**config.mk**
```make
export PLATFORM = ihp-sg13g2
export DESIGN_NAME = mult_table_gen
export DESIGN_NICKNAME = d
export VERILOG_FILES = /design/src/rtl/mult_table_pkg.sv /design/src/rtl/mult_table_gen_mod_add_red.sv /design/src/rtl/mult_table_gen.sv
export SDC_FILE = /design/constraint.sdc
export NUM_CORES = 2
export LEC_CHECK = 0
export ABC_AREA = 1
export BUFFER_PORTS_ARGS = -buffer_cell sg13g2_buf_2
export CORE_ASPECT_RATIO = 1.75
export CORE_MARGIN = 20
export CORE_UTILIZATION = 45
export DETAILED_ROUTE_END_ITERATION = 7
export GPL_ROUTABILITY_DRIVEN = 0
export PLACE_DENSITY = 0.69
export SKIP_LAST_GASP = 1
export SLEW_MARGIN = 25
export SYNTH_ARGS = -nofsm -noshare
export SYNTH_HDL_FRONTEND = slang
export SYNTH_HIERARCHICAL = 1
export SYNTH_SLANG_ARGS = --single-unit
```
**constraint.sdc**
```tcl
create_clock -name clk -period 5.4 [get_ports clk]
set_clock_uncertainty 0.2 [all_clocks]
set_input_delay 0.54 -clock clk [delete_from_list [all_inputs] [get_ports clk]]
set_output_delay 0.54 -clock clk [all_outputs]
set_load 0.02 [all_outputs]
```
**src/rtl/mult_table_pkg.sv**
```systemverilog
// mult_table_pkg -- shared types for the multiple-table generator.
//   state_t   : build FSM states (IDLE, CALC)
//   tbl_idx_t : table index / build counter, wide enough for the
//               largest legal PBITS (6, so index 0..64)
//   mlsize()  : table depth 2^pbits
package mult_table_pkg;

  localparam int MAX_PBITS = 6;

  typedef enum logic {
    IDLE = 1'b0,
    CALC = 1'b1
  } state_t;

  typedef logic [MAX_PBITS:0] tbl_idx_t;

  function automatic int mlsize(input int pbits);
    return 1 << pbits;
  endfunction

endpackage

```
**src/rtl/mult_table_gen_mod_add_red.sv**
```systemverilog
// mod_add_red -- combinational (a + b) mod m for operands already < m.
// A single conditional subtraction of m is enough because a + b < 2m.
//   a, b : addends, each < m
//   m    : modulus
//   sum  : (a + b) mod m
module mod_add_red #(
  parameter int NBITS = 256
) (
  input  logic [NBITS-1:0] a,
  input  logic [NBITS-1:0] b,
  input  logic [NBITS-1:0] m,
  output logic [NBITS-1:0] sum
);

  logic [NBITS:0] raw;
  logic [NBITS:0] red;

  always_comb begin
    raw = {1'b0, a} + {1'b0, b};
    red = raw - {1'b0, m};
    // red is only kept when raw >= m, i.e. the subtraction did not wrap
    if (raw >= {1'b0, m}) sum = NBITS'(red);
    else                  sum = NBITS'(raw);
  end

endmodule

```
**src/rtl/mult_table_gen.sv**
```systemverilog
// mult_table_gen -- builds tables of k*m and (k*b) mod m, k = 0..MLSIZE,
// by sequential accumulation, one entry per clock.
//   clk, rst_n    : clock, async active-low reset
//   start         : build request, accepted only in IDLE
//   m, b          : modulus and multiplicand (b < m), captured on accept
//   busy          : high while building
//   done          : one-cycle pulse after the last entry is written
//   valid         : table matches the captured m, b
//   rd_idx        : combinational read index, >MLSIZE reads as zero
//   mxn_rd        : rd_idx*m
//   bxn_rd        : (rd_idx*b) mod m
// Macro MULT_TABLE_BXN_EN: when defined the b-multiple table is built;
// when undefined bxn_rd is tied to zero and no b state exists.
module mult_table_gen
  import mult_table_pkg::*;
#(
  parameter int NBITS = 256,
  parameter int PBITS = 2
) (
  input  logic                   clk,
  input  logic                   rst_n,
  input  logic                   start,
  input  logic [NBITS-1:0]       m,
  input  logic [NBITS-1:0]       b,
  output logic                   busy,
  output logic                   done,
  output logic                   valid,
  input  logic [PBITS:0]         rd_idx,
  output logic [NBITS+PBITS-1:0] mxn_rd,
  output logic [NBITS-1:0]       bxn_rd
);

  localparam int MLSIZE = mlsize(PBITS);
  localparam int MW     = NBITS + PBITS;

  state_t           state;
  tbl_idx_t         cnt;
  logic [NBITS-1:0] m_q;
  // entries 0 and 1 need no storage: 0 and the captured operand
  logic [MW-1:0]    mxn_q [2:MLSIZE];
  logic [MW-1:0]    mxn_prev;
  logic [MW-1:0]    mxn_next;
  logic             last;
  tbl_idx_t         rd;

  assign last = (cnt == tbl_idx_t'(MLSIZE));
  assign rd   = tbl_idx_t'(rd_idx);

  // entry cnt-1 feeds the accumulator
  always_comb begin
    mxn_prev = {{PBITS{1'b0}}, m_q};
    for (int i = 2; i < MLSIZE; i++)
      if (cnt == tbl_idx_t'(i + 1)) mxn_prev = mxn_q[i];
    mxn_next = mxn_prev + {{PBITS{1'b0}}, m_q};
  end

  always_ff @(posedge clk or negedge rst_n) begin
    if (!rst_n) begin
      state <= IDLE;
      cnt   <= '0;
      busy  <= 1'b0;
      done  <= 1'b0;
      valid <= 1'b0;
      m_q   <= '0;
      for (int i = 2; i <= MLSIZE; i++) mxn_q[i] <= '0;
    end else begin
      done <= 1'b0;
      case (state)
        IDLE: if (start) begin
          m_q   <= m;
          valid <= 1'b0;
          busy  <= 1'b1;
          cnt   <= tbl_idx_t'(2);
          state <= CALC;
        end
        CALC: begin
          for (int i = 2; i <= MLSIZE; i++)
            if (cnt == tbl_idx_t'(i)) mxn_q[i] <= mxn_next;
          cnt <= cnt + tbl_idx_t'(1);
          if (last) begin
            state <= IDLE;
            busy  <= 1'b0;
            valid <= 1'b1;
            done  <= 1'b1;
            cnt   <= '0;
          end
        end
        default: state <= IDLE;
      endcase
    end
  end

  always_comb begin
    mxn_rd = '0;
    if (rd == tbl_idx_t'(1)) mxn_rd = {{PBITS{1'b0}}, m_q};
    for (int i = 2; i <= MLSIZE; i++)
      if (rd == tbl_idx_t'(i)) mxn_rd = mxn_q[i];
  end

`ifdef MULT_TABLE_BXN_EN
  logic [NBITS-1:0] b_q;
  logic [NBITS-1:0] bxn_q [2:MLSIZE];
  logic [NBITS-1:0] bxn_prev;
  logic [NBITS-1:0] bxn_next;

  always_comb begin
    bxn_prev = b_q;
    for (int i = 2; i < MLSIZE; i++)
      if (cnt == tbl_idx_t'(i + 1)) bxn_prev = bxn_q[i];
  end

  mod_add_red #(.NBITS(NBITS)) u_add_red (
    .a   (bxn_prev),
    .b   (b_q),
    .m   (m_q),
    .sum (bxn_next)
  );

  always_ff @(posedge clk or negedge rst_n) begin
    if (!rst_n) begin
      b_q <= '0;
      for (int i = 2; i <= MLSIZE; i++) bxn_q[i] <= '0;
    end else if (state == IDLE) begin
      if (start) b_q <= b;
    end else begin
      for (int i = 2; i <= MLSIZE; i++)
        if (cnt == tbl_idx_t'(i)) bxn_q[i] <= bxn_next;
    end
  end

  always_comb begin
    bxn_rd = '0;
    if (rd == tbl_idx_t'(1)) bxn_rd = b_q;
    for (int i = 2; i <= MLSIZE; i++)
      if (rd == tbl_idx_t'(i)) bxn_rd = bxn_q[i];
  end
`else
  logic unused_b;
  assign unused_b = ^b;
  assign bxn_rd   = '0;
`endif

endmodule

```
# Yosys cells after proc, flatten, opt, wreduce, memory -nomap -nowiden
# Index checks and enable logic that the tools add are counted.
[classes]
eq_ne = 9
reduce_logical = 5
mux = 20
add_sub_neg = 2
bitwise_logic = 1
[ops]
columns = ["cell", "n"]
rows = [
  ["two-way mux 258 bit", 5],
  ["adder 258 x 256 -> 258 bit", 1],
  ["two-way mux 256 bit", 1],
  ["equality test 7 x 2 -> 1 bit, second input constant", 2],
  ["two-way mux 7 bit", 2],
  ["case mux 7 bit (2 select lines)", 1],
  ["AND reduction 2 bit", 5],
  ["two-way mux 1 bit", 8],
  ["adder 7 x 1 -> 7 bit, second input constant", 1],
  ["equality test 7 x 3 -> 1 bit, second input constant", 1],
  ["equality test 3 x 2 -> 1 bit, second input constant", 2],
  ["case mux 1 bit (2 select lines)", 3],
  ["equality test 3 x 1 -> 1 bit, second input constant", 1],
  ["equality test 3 bit, second input constant", 1],
  ["inequality test 2 x 1 -> 1 bit, second input constant", 1],
  ["inequality test 2 bit, second input constant", 1],
  ["inverter 1 bit", 1],
]
[totals]
elab_cells = 46
output_inout_bits = 517
regBits = 1041
input_bits = 518

# Longest topological paths before layout
[depth]
ltp_word = 5
mapped_depth = 61
mapped_depth_nobuf = 59

# Worst setup path before layout
# Ideal clock, no wire load.
[synth_path]
kind = "reg2reg"
start = "reg cnt[6]"
end = "reg mxn_q[246] in the netlist's numbering"
setup_slack_ns = 1.550
n_path_buf = 25
path_stages_with_launch = 42
arrival_time_ns = 3.533
setup_time_ns = 0.117
period_less_slack_ns = 3.850
required_time_ns = 5.083
cell_sequence = "dfrbpq_1 -> nor3_2 -> buf_8 -> nor2b_2 -> buf_8 -> buf_16 -> buf_16 -> buf_16 -> buf_8 -> buf_16 -> buf_16 -> buf_16 -> buf_16 -> buf_8 -> buf_16 -> buf_16 -> buf_16 -> buf_8 -> [6 not listed] -> buf_16 -> buf_16 -> a22oi_1 -> nor2_1 -> nand2b_1 -> buf_2 -> nor2_2 -> a21o_1 -> a21o_1 -> a21oi_1 -> o21ai_1 -> a21oi_1 -> o21ai_1 -> a221oi_1 -> a21o_1 -> buf_2 -> nand3_1 -> nand2_1"
[synth_via]
elab_chain_len = 4
word_cells_on_any_way = 6
classes_between = "add/sub (1); eq/ne (2); mux (2); reduce/logical (1)"
[synth_lines]
columns = ["item", "line_no", "text"]
rows = [
  ["from (decl)", "mult_table_gen.sv:37", "tbl_idx_t cnt;"],
  ["from (signal assigned)", "mult_table_gen.sv:73", "cnt <= tbl_idx_t'(2);"],
  ["from (signal assigned)", "mult_table_gen.sv:79", "cnt <= cnt + tbl_idx_t'(1);"],
  ["equality test 7 x 2 -> 1 bit", "mult_table_gen.sv:53", "if (cnt == tbl_idx_t'(i + 1)) mxn_prev = mxn_q[i];"],
  ["two-way mux 258 bit (2 in a row)", "mult_table_gen.sv:53", ""],
  ["adder 258 x 256 -> 258 bit", "mult_table_gen.sv:54", "mxn_next = mxn_prev + {{PBITS{1'b0}}, m_q};"],
  ["to (signal, indexed assignment)", "mult_table_gen.sv:78", "if (cnt == tbl_idx_t'(i)) mxn_q[i] <= mxn_next;"],
  ["to (decl)", "mult_table_gen.sv:40", "logic [MW-1:0] mxn_q [2:MLSIZE];"],
]
# Several ways; a longest one is shown, not always the timed one.
# A chain may end at the register's enable or synchronous reset.

# Worst setup path in the final report
[layout_path]
start = "reg cnt[3]"
end = "reg mxn_q[734] in the netlist's numbering"
# Same word-level chain as after synthesis.

==> run_results.csv <==
group,metric,value,unit
outcome,status,"complete, but fails checks",
outcome,violations,"max-fanout violations",
synth,synth_ff_type,"dfrbpq_1",
drt,drtAntennaViolNets,0,
drt,remaining_drc_errors,0,
global_route,grtUsagemetal3,17.94,%
pwr,p_sw,15.66,mW
sta,drv_slew,0,
global_route,busiest_layer,"Metal2",
layout,final_util,49.48,%
die,num_rows,189,
sta,fin_crit_sh,95.55,%
global_route,grt_use_total,13.35,%
layout,drive_gt1_share,12.46,%
die,core_area,293500,um2
global_route,antenna_found_initial,3,
clock_network,cts_buffer_depth,4,
setup_path,crit_fanout,8,
synth,synth_comb_area_leader,"simple AND/OR/NAND/NOR gates",
worst_hold_path,hold_path_class,"reg2reg",
layout,final_cells,10890,
synth,yosys_register_bits,1041,
layout,seq_area,51000,um2
setup_path,critPathCaptureType,"flop",
setup_path,timing_worst_setup_path_type,"reg2reg",
layout,finalInstanceArea,145200,um2
global_route,grt_use_metal4,2.952,%
global_route,metal2_usage,34.35,%
sta,final-setup-viol-count,0,
placement,numPortBuffers,522,
clock_network,clkSinkCount,1041,
sta,fmaxAchievable,0.1938,GHz
setup_path,cp.arrival,5250,ps
sta,hold_violations,0,
sta,tightest_slew,1075,ps
setup_path,reg2reg_depth,41,
drt,via_per_inst,6.741,
layout,num-fill-cells,17320,
placement,dpl.cell_count,10490,
sta,drv_fanout,1,
clock_network,clk_pin_slew,20,ps
placement,preCtsSetupSlack,116.0,ps
synth,synth-seq-area-share,38.30,%
synth,synth-warning-count,3,
clock_network,cts_max_level,5,
clock_network,root_buffer,"buf_16",
worst_hold_path,min_path_cells,2,
placement,place_hpwl,309.2,mm
synth,synth.distinct_cells,40,
layout,multiInputGateArea,64460,um2
die,dieHeight,759.7,um
drt,firstDrtPassIters,7,
setup_path,cp-start-kind,"flop",
drt,routedWlPerCell,33.86,um
synth,synth_xor_area_share,2.453,%
synth,postSynthAreaPerCell,13.42,um2
layout,layout.nets,11410,
sta,fin_ws,240.5,ps
drt,vias,73430,
global_route,grt_overflow,0,
placement,place_area,133300,um2
drt,wl,368.8,mm
pwr,seq_power_share,43.2,%
clock_network,numCtsBuffers,180,
die,pin_count,1035,
setup_path,path_common_cell,"nand2_2",
pwr,clkPwrFrac,18.1,%
sta,final.min_clock_period,5159,ps
pwr,p_int,25.65,mW
die,design.die.area,342800,um2
pwr,switching_share,37.90,%
clock_network,clock_latency,430,ps
pwr,pwr-share-comb,38.7,%
setup_path,cp.required,5490,ps
clock_network,cts_tree,"done",
setup_path,critPathMaxStageDelay,250,ps
die,tapcell.inserted,0,
layout,area_delta_synth_final,9.042,%
synth,synth-simple-area-share,23.40,%
die,die_w,451.3,um
setup_path,cp_slowest_cell,"nand2_2",
pwr,irDropWorstVdd,0.01394,V
run,max_cap_viol_count,0,
global_route,grt_pass1_wl,527.6,mm
global_route,grt_pass1_vias,67950,
synth,synth_compound_area_share,19.23,%
synth,synth_cells,9924,
layout,antennaDiodeCount,0,
sta,relSlewSlack,57.12,%
pwr,p_leak,10090,nW
die,start_util,45.37,%
pwr,power_density,284.5,nW/um2
synth,synthMuxAreaShare,3.300,%
global_route,grt_max_degree,17,
synth,netlist_area,133200,um2
drt,drtIter0Drc,6030,
-- cell type report --
| class | instances | share of cell area, % |
|---|---|---|
| Inverter | 804 | 3.096 |
| Clock buffer | 184 | 5.747 |
| Tie cell | 256 | 1.279 |
| Clock inverter | 1 | 0.003748 |
| Timing Repair Buffer | 1652 | 10.38 |
| Multi-Input combinational cell | 6954 | 44.38 |
| Sequential cell | 1041 | 35.11 |
-- critical path: cells and delay by family, from the launching register on --
family / cells / cell delay (ps)
AO/OA/AOI/OAI: 6 / 590
XOR/XNOR: 1 / 200
buffers and inverters: 11 / 1510
flip-flops: 1 / 210
AND/OR/NAND/NOR: 23 / 2280
-- metrics by stage --
stage               TNS, ps  power, mW  hold WS, ps
global route         -61.32      43.44       0.2101
global placement          0      33.05        81.95
detailed placement        0      33.38        87.45
finish                    0      41.32        93.19
floorplan                 0      28.52        66.31
CTS                       0      41.01       0.3045
-- power by group through the flow --
stage          sequential (mW)  clock [mW]  combinational, mW
2_1_floorplan             16.4           0               12.1
3_3_place_gp              17.8           0               15.3
3_5_place_dp              17.9           0               15.5
4_1_cts                   17.8        7.49               15.7
5_1_grt                   18.2        7.79               17.5
6_report                  17.8        7.47               16.0
-- repair_timing --
item                       CTS  global route
setup buffers                0            16
gates resized for setup      0            14
hold endpoints to repair   202             3
hold buffers               202             3
setup endpoints to repair    0           211
-- worst paths after layout --
check | from | endpoint | slack, ps
max | cnt[3]$_DFFE_PN0P_ | mxn_q[734]$_DFFE_PN0P_ | 240
min | mxn_q[254]$_DFFE_PN0P_ | mxn_q[254]$_DFFE_PN0P_ | 90
max reg2reg | cnt[3]$_DFFE_PN0P_ | mxn_q[734]$_DFFE_PN0P_ | 240
min reg2reg | mxn_q[254]$_DFFE_PN0P_ | mxn_q[254]$_DFFE_PN0P_ | 90
max in group asynchronous | rst_n | mxn_q[207]$_DFFE_PN0P_ | 3130
min in group asynchronous | rst_n | mxn_q[138]$_DFFE_PN0P_ | 400
-- per-layer routing --
metal	vias to the layer above	wire [um]
Metal2	34470	182100
Metal4	166	45990
Metal1	34800	-
Metal3	3995	140100
Metal5	-	569
-- layout by cell type (no fill, tap or decap), types with 9 or more instances in the layout --
cell type / synthesis / routed
a21o_1: 117 / 117
a21oi_1: 1526 / 1526
a221oi_1: 10 / 10
a22oi_1: 751 / 751
and2_1: 72 / 72
buf_1: 882 / 872
buf_16: 93 / 184
buf_2: 35 / 557
buf_4: 37 / 9
buf_8: 72 / 9
dfrbpq_1: 1041 / 1041
dlygate4sd3_1: 0 / 205
inv_1: 752 / 753
inv_2: 47 / 47
mux2_1: 240 / 240
nand2_1: 1239 / 1239
nand2_2: 425 / 425
nand2b_1: 152 / 152
nand2b_2: 10 / 10
nand3_1: 192 / 192
nand4_1: 14 / 14
nor2_1: 1527 / 1526
nor2_2: 97 / 98
nor2b_1: 94 / 94
nor3_1: 19 / 19
nor4_1: 11 / 10
o21ai_1: 212 / 212
tielo: 1 / 256
xnor2_1: 109 / 109
xor2_1: 116 / 116
-- flip-flops by register name, indices dropped and copies added (netlist names) --
signal,flops
state,1
busy,1
valid,1
mxn_q,774
cnt,7
done,1
m_q,256
-- kinds of logic after synthesis --
group	Yosys count
AND/OR/NAND/NOR	3867
AO/OA/AOI/OAI	2620
buffers and inverters	1928
flip-flops	1041
multiplexers	242
XOR/XNOR	225
other	1
-- cells in the mapped netlist (3+ instances only) --
master,n,area share (%)
nor2_2,97,0.79
buf_16,93,3.2
dfrbpq_1,1041,38
nand4_1,14,0.11
nand2b_2,10,0.11
nand2_1,1239,6.8
inv_4,4,0.033
nor2b_1,94,0.64
buf_8,72,1.3
a21o_1,117,1.1
nand3_1,192,1.3
inv_2,47,0.26
buf_4,37,0.40
and2_1,72,0.49
xor2_1,116,1.3
a21oi_2,4,0.044
a22oi_1,751,6.1
nor2b_2,3,0.029
buf_1,882,4.8
buf_2,35,0.24
nor2_1,1527,8.3
a21oi_1,1526,10
nand3b_1,4,0.038
o21ai_1,212,1.4
or2_1,4,0.027
nand2b_1,152,1.0
mux2_1,240,3.3
a221oi_1,10,0.11
nor3_1,19,0.13
xnor2_1,109,1.2
dlygate4sd2_1,5,0.055
nand2_2,425,3.5
nor4_1,11,0.090
inv_1,752,3.1
(Power assumes the default switching activity.)
